### src/rtl/adbg_cpu_port_arbiter.sv
// Round-robin arbiter sharing one CPU debug-register port (stb/ack) among NB_REQ requesters.
// One transaction in flight; a watchdog completes hung transactions with an error response.
module adbg_cpu_port_arbiter #(
  parameter int unsigned NB_REQ         = 4,
  parameter int unsigned ADDR_WIDTH     = 16,
  parameter int unsigned DATA_WIDTH     = 32,
  parameter int unsigned TIMEOUT_CYCLES = 255,
  localparam int unsigned ID_W          = (NB_REQ > 1) ? $clog2(NB_REQ) : 1
) (
  input  logic                                 axi_aclk,
  input  logic                                 axi_aresetn,
  input  logic [NB_REQ-1:0]                    req_stb_i,
  input  logic [NB_REQ-1:0]                    req_we_i,
  input  logic [NB_REQ-1:0][ADDR_WIDTH-1:0]    req_addr_i,
  input  logic [NB_REQ-1:0][DATA_WIDTH-1:0]    req_data_i,
  output logic [NB_REQ-1:0]                    req_ack_o,
  output logic                                 req_err_o,
  output logic [DATA_WIDTH-1:0]                req_data_o,
  output logic                                 cpu_stb_o,
  output logic                                 cpu_we_o,
  output logic [ADDR_WIDTH-1:0]                cpu_addr_o,
  output logic [DATA_WIDTH-1:0]                cpu_data_o,
  input  logic [DATA_WIDTH-1:0]                cpu_data_i,
  input  logic                                 cpu_ack_i,
  output logic [ID_W-1:0]                      grant_id_o,
  output logic                                 busy_o
);

  localparam int unsigned CNT_W = (TIMEOUT_CYCLES > 1) ? $clog2(TIMEOUT_CYCLES) : 1;

  typedef enum logic [1:0] {
    S_IDLE = 2'd0,
    S_BUSY = 2'd1,
    S_RESP = 2'd2
  } state_t;

  state_t                 r_state;
  logic [CNT_W-1:0]       r_cnt;
  logic [ID_W-1:0]        r_last_grant;

  state_t                 w_state_nxt;
  logic [CNT_W-1:0]       w_cnt_nxt;
  logic [ID_W-1:0]        w_last_nxt;
  logic [ID_W-1:0]        w_pick;
  logic                   w_timeout;
  logic [NB_REQ-1:0]      w_req_ack_nxt;
  logic                   w_req_err_nxt;
  logic [DATA_WIDTH-1:0]  w_req_data_nxt;
  logic                   w_cpu_stb_nxt;
  logic                   w_cpu_we_nxt;
  logic [ADDR_WIDTH-1:0]  w_cpu_addr_nxt;
  logic [DATA_WIDTH-1:0]  w_cpu_data_nxt;
  logic [ID_W-1:0]        w_grant_nxt;

  // First requesting index after the previous winner, wrapping modulo NB_REQ.
  function automatic logic [ID_W-1:0] rr_pick(input logic [NB_REQ-1:0] stb,
                                              input logic [ID_W-1:0]   last);
    logic             found;
    logic [ID_W-1:0]  pick;
    int unsigned      idx;
    found = 1'b0;
    pick  = '0;
    for (int unsigned i = 1; i <= NB_REQ; i++) begin
      idx = (32'(last) + i) % NB_REQ;
      if (!found && stb[ID_W'(idx)]) begin
        found = 1'b1;
        pick  = ID_W'(idx);
      end
    end
    return pick;
  endfunction

  assign w_pick    = rr_pick(req_stb_i, r_last_grant);
  assign w_timeout = (TIMEOUT_CYCLES != 0) && (r_cnt == CNT_W'(TIMEOUT_CYCLES - 1));

  // Next-state and next-output logic; every output is registered below.
  always_comb begin
    w_state_nxt    = r_state;
    w_cnt_nxt      = r_cnt;
    w_last_nxt     = r_last_grant;
    w_req_ack_nxt  = '0;
    w_req_err_nxt  = req_err_o;
    w_req_data_nxt = req_data_o;
    w_cpu_stb_nxt  = 1'b0;
    w_cpu_we_nxt   = cpu_we_o;
    w_cpu_addr_nxt = cpu_addr_o;
    w_cpu_data_nxt = cpu_data_o;
    w_grant_nxt    = grant_id_o;
    case (r_state)
      S_IDLE: begin
        if (|req_stb_i) begin
          w_state_nxt    = S_BUSY;
          w_cnt_nxt      = '0;
          w_cpu_stb_nxt  = 1'b1;
          w_cpu_we_nxt   = req_we_i[w_pick];
          w_cpu_addr_nxt = req_addr_i[w_pick];
          w_cpu_data_nxt = req_data_i[w_pick];
          w_grant_nxt    = w_pick;
          w_last_nxt     = w_pick;
        end
      end
      S_BUSY: begin
        if (cpu_ack_i) begin
          w_state_nxt    = S_RESP;
          w_req_data_nxt = cpu_data_i;
          w_req_err_nxt  = 1'b0;
        end else if (w_timeout) begin
          w_state_nxt    = S_RESP;
          w_req_data_nxt = '1;
          w_req_err_nxt  = 1'b1;
        end else begin
          w_cnt_nxt     = r_cnt + 1'b1;
          w_cpu_stb_nxt = 1'b1;
        end
      end
      S_RESP: begin
        w_state_nxt               = S_IDLE;
        w_cnt_nxt                 = '0;
        w_req_ack_nxt[grant_id_o] = 1'b1;
      end
      default: begin
        w_state_nxt = S_IDLE;
        w_cnt_nxt   = '0;
      end
    endcase
  end

  // State, counter and registered outputs.
  always_ff @(posedge axi_aclk or negedge axi_aresetn) begin
    if (!axi_aresetn) begin
      r_state      <= S_IDLE;
      r_cnt        <= '0;
      r_last_grant <= ID_W'(NB_REQ - 1);
      req_ack_o    <= '0;
      req_err_o    <= 1'b0;
      req_data_o   <= '0;
      cpu_stb_o    <= 1'b0;
      cpu_we_o     <= 1'b0;
      cpu_addr_o   <= '0;
      cpu_data_o   <= '0;
      grant_id_o   <= '0;
      busy_o       <= 1'b0;
    end else begin
      r_state      <= w_state_nxt;
      r_cnt        <= w_cnt_nxt;
      r_last_grant <= w_last_nxt;
      req_ack_o    <= w_req_ack_nxt;
      req_err_o    <= w_req_err_nxt;
      req_data_o   <= w_req_data_nxt;
      cpu_stb_o    <= w_cpu_stb_nxt;
      cpu_we_o     <= w_cpu_we_nxt;
      cpu_addr_o   <= w_cpu_addr_nxt;
      cpu_data_o   <= w_cpu_data_nxt;
      grant_id_o   <= w_grant_nxt;
      busy_o       <= (w_state_nxt != S_IDLE);
    end
  end

endmodule

### config.mk
export PLATFORM = ihp-sg13g2
export DESIGN_NAME = adbg_cpu_port_arbiter
export DESIGN_NICKNAME = d
export VERILOG_FILES = /design/src/rtl/adbg_cpu_port_arbiter.sv
export SDC_FILE = /design/constraint.sdc
export NUM_CORES = 1
export LEC_CHECK = 0
export ABC_CLOCK_PERIOD_IN_PS = 1200
export BUFFER_PORTS_ARGS = -buffer_cell sg13g2_buf_2
export CORE_MARGIN = 20
export CORE_UTILIZATION = 28
export DETAILED_ROUTE_END_ITERATION = 8
export GPL_TIMING_DRIVEN = 0
export PLACE_DENSITY = 0.51
export SLEW_MARGIN = 20
export SYNTH_ARGS = -nofsm -noshare
export SYNTH_HDL_FRONTEND = slang
export SYNTH_SLANG_ARGS = --single-unit
### constraint.sdc
create_clock -name axi_aclk -period 1.2 [get_ports axi_aclk]
set_input_delay 0.12 -clock axi_aclk [delete_from_list [all_inputs] [get_ports axi_aclk]]
set_output_delay 0.12 -clock axi_aclk [all_outputs]
set_load 0.005 [all_outputs]
* Word-level counts from Yosys, hierarchy flattened
Cells that the tools add are included.
** Storage, ports and cells
- Register bits after elaboration :: 102
- Bits in latches :: 0
- Bits in writable memories :: 0
- Bits in read-only memories :: 0
- Input port bits :: 235
- Output and inout bits :: 90
- Memories :: 0
** Cells by class
- $add $sub $neg :: 5
- Multipliers :: 0
- Div/mod/pow operators :: 0
- $lt $le $gt $ge :: 7
- Eq/ne operators :: 6
- Shift-type cells :: 0
- Mux-type cells :: 40
- Bitwise operators :: 0
- Reductions and logical operators :: 14
** Operator list (count)
- 32-bit 2-to-1 mux :: 3
- 32-bit binary-select mux with 2-bit select :: 1
- 16-bit binary-select mux with 2-bit select :: 1
- 8-bit 2-to-1 mux :: 3
- 2-bit by 3-bit < comparator with 1-bit output (second input constant) :: 6
- 16-bit 2-to-1 mux :: 1
- 8-bit case mux with 2 select lines :: 1
- 1-bit 2-to-1 mux :: 14
- 2-bit 2-to-1 mux :: 7
- 1-bit binary-select mux with 2-bit select :: 5
- 8-bit by 1-bit adder with 8-bit output (second input constant) :: 1
- 8-bit == test (second input constant) :: 1
- 2-bit != test (second input constant) :: 3
- 2-bit by 1-bit adder with 2-bit output (second input constant) :: 2
- 2-bit adder (second input constant) :: 2
- 1-bit logical AND :: 4
- 4-bit 2-to-1 mux :: 1
- 2-bit case mux with 2 select lines :: 1
- 2-bit AND reduction :: 2
- 2-bit nonzero test :: 2
- 4-bit OR reduction :: 1
- 1-bit zero test :: 3
- 3-bit AND reduction :: 1
- 1-bit demux with 2-bit select :: 1
- other kinds (5) :: 5

* Longest topological paths before layout
Gate-level depths: netlist (run 1).
- Word-level depth :: 15
- Gate-level depth with buffers :: 10
- Depth with buffers taken out :: 5

* Worst setup path before layout (run 1)
No wires, ideal clock.
- Path kind :: input to register
- Start point :: in req_stb_i[1]
- End point :: reg cpu_addr_o[0]
- Library setup time :: 0.119 ns
- Arrival :: 1.054 ns
- Data required time :: 1.081 ns
- Setup slack :: 0.027 ns
- Cell stages on the path :: 10
- Buffers on the path :: 5
- Cells stage by stage :: buf_8 -> and2_1 -> buf_4 -> or3_1 -> buf_2 -> a22oi_1 -> buf_8 -> buf_8 -> mux2_1 -> nand3_1
** Between the ends
- Word-level cells in the longest chain between the ends :: 14
** RTL lines
- from (decl) :: line 12 : input logic [NB_REQ-1:0] req_stb_i,
- 1-bit binary-select mux with 2-bit select :: line 65 : if (!found && stb[ID_W'(idx)]) begin
- 1-bit 2-to-1 mux (implied by the code) :: line 65
- 1-bit 2-to-1 mux :: line 65
- 1-bit zero test :: line 65
- 1-bit logical AND :: line 65
- 1-bit 2-to-1 mux :: line 65
- 1-bit zero test :: line 65
- 1-bit logical AND :: line 65
- 1-bit 2-to-1 mux :: line 65
- 1-bit zero test :: line 65
- 1-bit logical AND :: line 65
- 2-bit 2-to-1 mux :: line 65
- 16-bit binary-select mux with 2-bit select :: line 96 : w_cpu_addr_nxt = req_addr_i[w_pick];
- 16-bit 2-to-1 mux (implied by the code) :: line 96
- to (signal assigned) :: line 152 : cpu_addr_o <= w_cpu_addr_nxt;
- to (decl) :: line 21 : output logic [ADDR_WIDTH-1:0] cpu_addr_o,
Parallel ways exist; a longest one is shown, timed or not. The select of a mux whose other input is x is not followed.
A chain may end at the register's enable or synchronous reset.

* Worst setup path in the final report (run 1)
- Start point :: reg r_last_grant[1]
- End point :: reg cpu_data_o[9]
** Between the ends
- Word-level cells in the longest chain between the ends :: 15
** RTL lines
- from (decl) :: line 39 : logic [ID_W-1:0] r_last_grant;
- from (signal assigned) :: line 133 : r_last_grant <= ID_W'(NB_REQ - 1);
- from (signal assigned) :: line 146 : r_last_grant <= w_last_nxt;
- 2-bit by 1-bit adder with 2-bit output :: line 64 : idx = (32'(last) + i) % NB_REQ;
- 1-bit binary-select mux with 2-bit select :: line 65
- 1-bit 2-to-1 mux (implied by the code) :: line 65
- 1-bit 2-to-1 mux :: line 65
- 1-bit zero test :: line 65
- 1-bit logical AND :: line 65
- 1-bit 2-to-1 mux :: line 65
- 1-bit zero test :: line 65
- 1-bit logical AND :: line 65
- 1-bit 2-to-1 mux :: line 65
- 1-bit zero test :: line 65
- 1-bit logical AND :: line 65
- 2-bit 2-to-1 mux * :: line 65
- 32-bit binary-select mux with 2-bit select * :: line 97 : w_cpu_data_nxt = req_data_i[w_pick];
- 32-bit 2-to-1 mux (implied by the code) * :: line 97
- to (signal assigned) :: line 153 : cpu_data_o <= w_cpu_data_nxt;
- to (decl) :: line 22 : output logic [DATA_WIDTH-1:0] cpu_data_o,
Every way passes the cells marked *; elsewhere a longest branch is shown, timed or not. The select of a mux whose other input is x is not followed.

==> summary.md, run 1 <==
| Metric | Value |
|---|---|
| Status | complete, but fails checks |
| Failing checks | max-fanout violations, negative setup slack |
| Yosys reg bits | about 100 |
| Sw frac | 31.2% |
| Setup crit end kind | flip-flop |
| Tap Cells | 0 |
| Detailed Routing Iterations Pass 1 | 7 |
| Worst min path class | in2reg |
| Antenna violations before repair | 0 |
| Post-synthesis cell count | ~1.1k |
| Crit path max fanout | 8 |
| Final hold slack | roughly 0.095 ns |
| Layout Area Growth over Synthesis | 51.5% |
| Slew of the pin with the lowest slew margin | 0.412 ns |
| Final Hold Vio Count | 0 |
| Placed inst area | around 0.018 sq mm |
| RePlAce Congestion | between 0.6 and 0.7 |
| Port buffer count | 320 |
| Via density | 6.05 |
| Fill cell count | between 3k and 4k |
| Synth cell types | 29 |
| Pleak | a little under 2 uW |
| CTS tree | built |
| Clock Power Share | roughly 14% |
| Data arrival, critical path | 1.57 ns |
| Synth Flop Type | dfrbpq_1 |
| Std cell rows | between 50 and 60 |
| Die width | between 200 and 300 um |
| WHS Path Cells | 4 |
| First-pass GRT wire length | 81.6 mm |
| Setup Crit Path Kind | reg2reg |
| Final setup fails | 52 |
| Worst Hold Launch | req_data_i[16] |
| Seq/Total Area, Yosys | between 30 and 40% |
| Max-cap violations | 0 |
| Full die area | 0.0719 sq mm |
| Clock tree buffer depth | 2 |
| Worst reg2reg setup slack | -0.20 ns |
| Starting Density | roughly 29% |
| DRC | 0 |
| Drt initial violations | about 550 |
| Remaining Overflow, GRT | 0 |
| Placed Cells | between 1.5k and 2k |
| Root buf cell | buf_8 |
| Routed wire per std cell | ~35 um |
| H-Tree Depth | 4 |
| Ant diodes | 0 |
| Dpl hpwl | around 46 mm |
| R2R cell count | 11 |
| Max-fanout violation count | 1 |
| Largest net degree at the start of global routing | 17 |
| CTS Sinks | 101 |
| Final cell count without fillers | around 1.6k |
| TritonCTS Buffers | 17 |
| Fin. max-slew vios | 0 |
| Vias in the first global route | 10.1k |
| Tot Pwr | 22,800 uW |
| Yosys top cell area share | about 34% |
| Via count | around 10k |
| Int Pwr | 15,600 uW |
| Routed wire length | around 57 mm |
| Power density cells | a little over 1000 mW/mm^2 |
| Layout Nets | between 1.5k and 2k |
| RSZ-0062 raised after global routing | yes |
| Terminus of the critical flop-to-flop path | cpu_data_o[9] |
| All-layer global routing usage | around a tenth |
| Critical Path Source Type | flip-flop |
| Hold EP | cpu_data_o[16] |
| Max frequency | between 700 and 800 MHz |
| Combinational fraction of design power | between 50% and 60% |
| Core Region | slightly above 0.05 sq mm |
| Ports | 325 |
| Synth warnings | 1 |
| Slew HR | between 80% and 90% |
| Synthesized Nets | around 1.3k |
| Final Critical Period | 1.40 ns |
| Register share of total power | between 30% and 40% |
| Mapped Area | around 0.015 sq mm |
| Avg Cell Area, Syn | 13.4 sq um |
| Reg2reg start | r_last_grant[1] |
| CTS clock-pin slew for the worst setup and hold paths | ~0.030 ns |
| Post-synth top area cell | dfrbpq_1 |
| Fin crit share | 116% |
| Remaining antenna violation count | 0 |
| Post-route cell area | approximately 0.022 sq mm |
| Share of cells above drive strength 1 | just over 30% |
| Final Worst Setup Slack | -0.196 ns |
| P_sw | between 7000 and 8000 uW |
| Synth area leaders | dfrbpq_1 (34%), o21ai_1 (13%), nand3_1 (9.4%), nand3b_1 (8.6%), mux2_1 (6.2%) |
| Worst VDD drop | about 19,000 uV |
| WP data required | 1.38 ns |
| Clock Skew | ~0.015 ns |
| Worst-skew pair later-pin latency | 0.31 ns |
| Die height | ~270 um |
[synth_stat cells, types with 9 or more instances]
| cell | number |
|---|---|
| a21oi_1 | 55 |
| a22oi_1 | 33 |
| and2_1 | 55 |
| buf_1 | 62 |
| buf_2 | 40 |
| buf_4 | 13 |
| buf_8 | 9 |
| dfrbpq_1 | 101 |
| inv_1 | 71 |
| mux2_1 | 50 |
| nand2_1 | 55 |
| nand3_1 | 151 |
| nand3b_1 | 99 |
| nor2_1 | 15 |
| nor2b_1 | 52 |
| o21ai_1 | 204 |
[state kept, by name, indices dropped and copies added (netlist names)]
name / count
r_state: 2
req_data_o: 32
r_cnt: 8
cpu_addr_o: 16
cpu_data_o: 32
busy_o: 1
cpu_we_o: 1
r_last_grant: 2
req_err_o: 1
req_ack_o: 4
grant_id_o: 2
[logic make-up after synthesis]
logic type | share of synthesized area [%]
simple gates | 29.6
compound gates | 18.9
buf+inv | 11.0
flops | 34.0
mux | 6.23
xor+xnor | 0.398
[worst max-delay path by stage]
stage	startpoint	slack, ns	endpoint	cells past startpoint
4_1_cts	r_last_grant[0]	-0.21	cpu_addr_o[8]	12
3_5_place_dp	r_last_grant[1]	-1.09	cpu_addr_o[8]	12
2_1_floorplan	req_stb_i[1]	0.03	cpu_addr_o[0]	10
3_3_place_gp	axi_aresetn	-0.66	cpu_addr_o[6]	1
5_1_grt	r_last_grant[1]	-0.28	cpu_data_o[28]	12
6_report	r_last_grant[1]	-0.20	cpu_data_o[9]	11
[critical path, cell delays in order, from the launching register on]
cell and delay, ns:
dfrbpq_2 0.21, buf_8 0.09, buf_16 0.07, a221oi_1 0.14, buf_4 0.14, buf_16 0.08, and2_1 0.10, buf_8 0.12
buf_16 0.09, buf_16 0.07, o21ai_1 0.09, nand3_1 0.06
[power groups by stage]
stage                     clock network (uW)  registers [uW]  logic [uW]
after global routing                    3430            7210       13300
final                                   3250            7100       12400
after detailed placement                   0            7070        8960
after CTS                               3310            7090       12000
after floorplan                            0            7040        5090
after global placement                     0            7070        8250
[layout make-up]
| type | instances | area [sq um] | share of cell area (%) |
|---|---|---|---|
| Inverter | 71 | 386 | 1.75 |
| Timing Repair Buffer | 515 | 6080 | 27.6 |
| Buffer | 119 | 1780 | 8.05 |
| Multi-Input combinational cell | 795 | 8060 | 36.5 |
| Clock inverter | 11 | 59.9 | 0.271 |
| Clock buffer | 17 | 749 | 3.39 |
| Sequential cell | 101 | 4960 | 22.5 |
[routing by layer]
metal	wire (um)	track usage (%)
Metal5	7	0
Metal4	1340	0.0417
Metal3	27700	17.3
Metal2	28300	24.1
[repair_timing]
action	in CTS	in global routing
hold endpoints to repair	32	0
hold buffers	32	0
endpoints found under the setup margin	83	81
gates resized for setup	210	41
pin swaps	64	34
setup buffers	26	13
[stage by stage]
step                utilization, %  setup TNS [ns]  setup slack [ns]
global route                  43.5          -12.02            -0.279
finish                        43.5           -7.81            -0.196
global placement              34.4          -74.13            -0.660
floorplan                        -               0            0.0272
CTS                           42.7           -8.98            -0.211
detailed placement            36.2          -50.35             -1.09
[cell usage in the layout, fill, tap and decap left out, drive strengths merged, types with 3 or more instances in the layout]
cell	instances
nand2b	4
nand2	55
mux2	50
inv	82
a21oi	55
nor2b	53
nand3b	99
dfrbpq	101
xor2	3
o21ai	204
buf	619
dlygate4sd3	32
nor3	3
a22oi	33
nand3	151
nor2	16
and2	55
or2	4
Note: power is estimated with default switching activity, not from simulation.
==> inputs of run 2 (changes only) <==
--- a/config.mk
+++ b/config.mk
@@ -5,13 +5,13 @@
 export SDC_FILE = /design/constraint.sdc
 export NUM_CORES = 1
 export LEC_CHECK = 0
-export ABC_CLOCK_PERIOD_IN_PS = 1200
+export ABC_CLOCK_PERIOD_IN_PS = 1500
 export BUFFER_PORTS_ARGS = -buffer_cell sg13g2_buf_2
 export CORE_MARGIN = 20
 export CORE_UTILIZATION = 28
 export DETAILED_ROUTE_END_ITERATION = 8
 export GPL_TIMING_DRIVEN = 0
-export PLACE_DENSITY = 0.51
+export PLACE_DENSITY = 0.49
 export SLEW_MARGIN = 20
 export SYNTH_ARGS = -nofsm -noshare
 export SYNTH_HDL_FRONTEND = slang
==> constraint.sdc (replaced) <==
create_clock -name axi_aclk -period 1.5 [get_ports axi_aclk]
set_input_delay 0.15 -clock axi_aclk [delete_from_list [all_inputs] [get_ports axi_aclk]]
set_output_delay 0.15 -clock axi_aclk [all_outputs]
set_load 0.005 [all_outputs]
==> run 2 against run 1 <==
  * The run ends with max-fanout violations unresolved
  * First-iteration DRC count is 16% lower
  * Final cell count is 1.1% lower
  * Clock skew is 0.0016 ns lower
  * Wire length is 0.99% lower
  * Final area is 4.8% lower
  * Sequential share of layout area is 1.1 points higher
  * Clock-buffer cell count stayed put
  * Combinational power is 30% lower
  * Non-clock buffer count is 18 lower
==> summary.md, run 2 (synthesized netlist as in run 1, its figures left out) <==
| Metric | Value |
|---|---|
| Final Worst Setup Slack | 0.0409 ns |
| CTS tree | built |
| Slowest stage delay, CP | 0.20 ns |
| Clock Skew | between 0.01 and 0.015 ns |
| Fin. max-slew vios | 0 |
| All-layer global routing usage | 10.1% |
| Crit path max fanout | 8 |
| Antenna violations before repair | 0 |
| Via density | 6.00 |
| Starting Density | approximately 29% |
| Clock tree buffer depth | 2 |
| Remaining Overflow, GRT | 0 |
| Routed wl Metal3 | 27.3 mm |
| Vias in the first global route | approximately 10k |
| Routed wire length | approximately 57 mm |
| TritonCTS Buffers | 17 |
| Port buffer count | 320 |
| Tot Pwr | around 17,000 uW |
| Slew HR | a little under nine tenths |
| Power density cells | between 800 and 900 mW/mm^2 |
| Data arrival, critical path | 1.65 ns |
| Full die area | 0.0719 sq mm |
| Largest net degree at the start of global routing | 17 |
| Slew of the pin with the lowest slew margin | ~0.36 ns |
| WP data required | 1.69 ns |
| Critical Path Source Type | flip-flop |
| Die width | between 200 and 300 um |
| Biggest regs | cpu_data_o: 32 flops, req_data_o: 32 flops, cpu_addr_o: 16 flops |
| Crit-path cells | and2_1 > buf_8 > or3_1 > buf_8 > a22oi_1 > buf_8 > buf_16 > buf_16 > buf_1 > mux2_1 > nand3_1 |
| Final Critical Period | between 1 and 1.5 ns |
| Max-fanout violation count | 1 |
| Routed wire per std cell | 35.2 um |
| Detailed Routing Iterations Pass 1 | 5 |
| Fin crit share | 97.3% |
| Status | complete, but fails checks |
| Setup Crit Path Kind | reg2reg |
| Setup TNS | 0 ns |
| Drt initial violations | between 400 and 500 |
| CTS clock-pin slew for the worst setup and hold paths | approximately 0.030 ns |
| RSZ-0062 raised after global routing | yes |
| Final setup fails | 0 |
| Pleak | about 2 uW |
| Layout Area Growth over Synthesis | 44.2% |
| Root buf cell | buf_8 |
| Remaining antenna violation count | 0 |
| Commonest non-fill, non-tap cell in the layout | buf_2 |
| Worst-skew pair later-pin latency | 0.31 ns |
| Max frequency | 685 MHz |
| Post-route core utilization | approximately two fifths |
| Via count | 9,674 |
| RePlAce Congestion | about 0.60 |
| Failing checks | max-fanout violations |
| Worst min path class | in2reg |
| Wire length on Metal2 | ~27 mm |
| Setup crit end kind | flip-flop |
| Crit-path slowest cell | dfrbpq_2 |
| Tap Cells | 0 |
| Ant diodes | 0 |
| CP most frequent cell | buf_8 |
| Worst VDD drop | 14,900 uV |
| Die height | 268 um |
| Core Region | approximately 0.051 sq mm |
| Share of cells above drive strength 1 | between 20% and 30% |
| Buffer and inverter count on the worst path | 6 |
| Post-Place Worst Slack | -0.755 ns |
| Most frequent cells in the layout | buf_2 (367), o21ai_1 (204), nand3_1 (151) |
| H-Tree Depth | 4 |
| Final hold slack | 0.0403 ns |
| Ports | between 300 and 400 |
| Final Hold Vio Count | 0 |
| Worst reg2reg setup slack | ~0.041 ns |
| First-pass GRT wire length | 80.7 mm |
| Std cell rows | between 50 and 60 |
| Max layer used | Metal4 |
| DRC | 0 |
| Layout Nets | around 1.8k |
| Delay-heaviest family, CP | buffers and inverters |
| Dpl hpwl | between 40 and 50 mm |
| Routed wl Metal4 | ~2.2 mm |
| CTS Sinks | approximately 100 |
| Max-cap violations | 0 |
==> run 2: changes by cell type in the layout (fill, tap and decap cells not counted), moves of 3 or more <==
cell,change
buf_8,-7
buf_4,+7
buf_16,-22
dfrbpq_2,-3
dfrbpq_1,+3
buf_1,+6
==> run 2: tightest hold or removal path, stage by stage <==
cell     delay, ns
buf_2         0.06
inv_1         0.03
a22oi_1       0.06
==> run 2: where the power goes <==
group / total [uW] / internal, uW / switching, uW
clock network: 2550 / 1620 / 931
registers: 5660 / 5270 / 390
logic: 8720 / 4620 / 4100
total: 16900 / 11500 / 5420
==> run 2: area by class of cell <==
type	instances	area, sq um
fillers	3272	29700
multi-input cells	795	8040
repair buffers	494	5270
flip-flops and latches	101	4950
plain buffers	122	1550
clock buffers	17	749
inverters	71	386
clock inverters	11	59.9
==> run 2: timing repair <==
item,CTS,global route
gates resized for setup,80,93
setup buffers,2,20
hold buffers,30,1
hold endpoints to repair,30,1
pin swaps,10,28
endpoints found under the setup margin,53,72
==> run 2: metal layers <==
metal	track usage [%]	vias to the layer above
Metal4	0.745	0
Metal1	-	4891
Metal5	0	-
Metal3	17.2	260
Metal2	23.2	4523
==> run 2: path summary, 6_finish.rpt <==
path	startpoint	end	cells past startpoint
setup / recovery	r_last_grant[0]	cpu_data_o[17]	11
hold / removal	cpu_data_i[10]	req_data_o[10]	3
setup reg to reg	r_last_grant[0]	cpu_data_o[17]	11
hold reg to reg	req_data_o[3]	req_data_o[3]	2
max in group asynchronous	axi_aresetn	req_data_o[1]	5
min in group asynchronous	axi_aresetn	req_data_o[9]	2
==> run 2: per-stage QoR <==
| stage | cell area, sq um | cells |
|---|---|---|
| 2_1_floorplan | 14600 | 1091 |
| 3_3_place_gp | 17500 | 1411 |
| 3_5_place_dp | 18400 | 1532 |
| 4_1_cts | 20000 | 1592 |
| 5_1_grt | 21000 | 1611 |
| 6_report | 21000 | 1611 |
==> inputs of run 3 (changes only) <==
--- a/config.mk
+++ b/config.mk
@@ -5,7 +5,7 @@
 export SDC_FILE = /design/constraint.sdc
 export NUM_CORES = 1
 export LEC_CHECK = 0
-export ABC_CLOCK_PERIOD_IN_PS = 1500
+export ABC_CLOCK_PERIOD_IN_PS = 1850
 export BUFFER_PORTS_ARGS = -buffer_cell sg13g2_buf_2
 export CORE_MARGIN = 20
 export CORE_UTILIZATION = 28
==> constraint.sdc (replaced) <==
create_clock -name axi_aclk -period 1.85 [get_ports axi_aclk]
set_input_delay 0.185 -clock axi_aclk [delete_from_list [all_inputs] [get_ports axi_aclk]]
set_output_delay 0.185 -clock axi_aclk [all_outputs]
set_load 0.005 [all_outputs]
==> run 3 against run 2 <==
  * The run still ends with max-fanout violations unresolved
  * Final area shrank 7.6%
  * Final cell count decreased by 2.4%
  * Worst hold slack improved by 0.0012 ns
  * Clock power shrank 18%
  * Clock skew is 0.0012 ns lower
  * Fmax shrank 14%
  * Global-route usage shrank 0.14 points
  * Critical path depth stayed put
  * Register-to-register slack gained 0.11 ns
  * Power is 26% lower
  * Utilization is 3.2 points lower
  * Critical path type unchanged
  * Largest power group unchanged
==> summary.md, run 3 (synthesized netlist as in run 1, its figures left out) <==
| Metric | Value |
|---|---|
| Status | complete, but fails checks |
| Failing checks | max-fanout violations |
| H-Tree Depth | 4 |
| Remaining Overflow, GRT | 0 |
| Die height | 268 um |
| Vias in the first global route | 9,802 |
| Setup crit end kind | flip-flop |
| WP data required | 2.03 ns |
| Full die area | approximately 0.072 sq mm |
| Die width | roughly 270 um |
| RSZ-0062 raised after global routing | no |
| Crit path max fanout | 8 |
| Routed wire length | roughly 56 mm |
| Placed inst area | 0.0184 sq mm |
| Max frequency | just under 600 MHz |
| Core Region | between 0.05 and 0.06 sq mm |
| Port buffer count | 320 |
| Final setup fails | 0 |
| CTS clock-pin slew for the worst setup and hold paths | about 0.030 ns |
| Dpl hpwl | 46.6 mm |
| Data arrival, critical path | approximately 1.9 ns |
| Biggest regs | cpu_data_o: 32 flops, req_data_o: 32 flops, cpu_addr_o: 16 flops |
| Ports | 325 |
| Most frequent cells in the layout | buf_2 (371), o21ai_1 (204), buf_1 (168) |
| Worst reg2reg setup slack | 0.15 ns |
| Detailed Routing Iterations Pass 1 | 4 |
| Clock tree buffer depth | 2 |
| Via density | around 6.0 |
| Drt initial violations | ~430 |
| Post-route core utilization | 38.2% |
| Routed wire per std cell | ~36 um |
| Slew HR | roughly 87% |
| Tap Cells | 0 |
| Placed Cells | approximately 1.5k |
| CTS Sinks | a little over 100 |
| Remaining antenna violation count | 0 |
| Final Critical Period | 1.70 ns |
| RePlAce Congestion | just under 0.6 |
| Fin crit share | 92.1% |
| CTS tree | built |
| Antenna violations before repair | 0 |
| Worst-skew pair later-pin latency | between 0.3 and 0.4 ns |
| Final Hold Vio Count | 0 |
| Final cell count without fillers | about 1.6k |
| Pleak | 2.06 uW |
| Max-fanout violation count | 1 |
| Fin. max-slew vios | 0 |
| All-layer global routing usage | under 10% |
| Worst VDD drop | between 10,000 and 15,000 uV |
| Ant diodes | 0 |
| Power density cells | around 640 mW/mm^2 |
| Post-route cell area | a little under 0.02 sq mm |
| Layout Nets | roughly 1.8k |
| Setup Crit Path Kind | reg2reg |
| Slew of the pin with the lowest slew margin | around 0.34 ns |
| Via count | 9,447 |
| Layout Area Growth over Synthesis | 33.2% |
| Std cell rows | a little under 60 |
| WHS Path Cells | 3 |
| Largest net degree at the start of global routing | 17 |
| Commonest non-fill, non-tap cell in the layout | buf_2 |
| Clock Skew | about 0.012 ns |
| Final hold slack | between 0.04 and 0.05 ns |
| First-pass GRT wire length | approximately 80 mm |
| Starting Density | ~29% |
| Root buf cell | buf_8 |
| Critical Path Source Type | flip-flop |
| Share of cells above drive strength 1 | between 20% and 30% |
| Worst min path class | in2reg |
| Max-cap violations | 0 |
| R2R cell count | 11 |
| DRC | 0 |
| TritonCTS Buffers | 17 |
==> run 3: changes by cell type in the layout (fill, tap and decap cells not counted), sizes merged <==
cell / before / now
buf: 602 / 583
dlygate4sd3: 31 / 11
==> run 3: per-stage QoR <==
step / setup slack, ns / setup TNS, ns / power [uW]
floorplan: 0.612 / 0 / 7870
global route: 0.00299 / 0 / 13300
CTS: 0.000347 / 0 / 12500
finish: 0.146 / 0 / 12500
global placement: -0.0730 / -1.94 / 9940
detailed placement: -0.405 / -8.48 / 10400
==> run 3: critical path, stage by stage, from the launching register on <==
cell,delay [ns]
dfrbpq_1,0.22
and2_1,0.11
buf_2,0.11
or3_1,0.10
buf_2,0.12
buf_4,0.13
buf_2,0.14
buf_2,0.12
buf_1,0.19
a21oi_1,0.11
o21ai_1,0.13
nand3_1,0.10
==> run 3: timing repair <==
item	CTS	global route
hold buffers	0	11
setup buffers	0	1
pin swaps	0	1
hold endpoints to repair	0	11
setup endpoints to repair	43	41
resized for setup	7	14
==> run 3: path summary, 6_finish.rpt <==
check | from | to
max | r_last_grant[0] | cpu_addr_o[12]
min | cpu_data_i[13] | req_data_o[13]
max reg2reg | r_last_grant[0] | cpu_addr_o[12]
min reg2reg | req_data_o[25] | req_data_o[25]
max in group asynchronous | axi_aresetn | req_data_o[1]
min in group asynchronous | axi_aresetn | req_data_o[9]
==> run 3: final cells by class <==
type,count,area [sq um]
inverters,71,386
clock buffers,17,749
flip-flops and latches,101,4950
plain buffers,124,1210
multi-input cells,795,8030
fillers,3392,31300
clock inverters,11,59.9
repair buffers,453,4020
==> run 3: power by group <==
| group | internal [uW] | switching, uW |
|---|---|---|
| logic | 2710 | 3130 |
| clock network | 1310 | 759 |
| registers | 4270 | 308 |
==> run 3: layer usage <==
metal	vias up	wire, um	part of all wire, %	GRT usage, %
Metal1	4803	-	-	-
Metal3	238	27100	48	17.0
Metal2	4404	26800	48	22.7
Metal4	2	2080	3.7	0.769
Metal5	-	1	0.0018	0
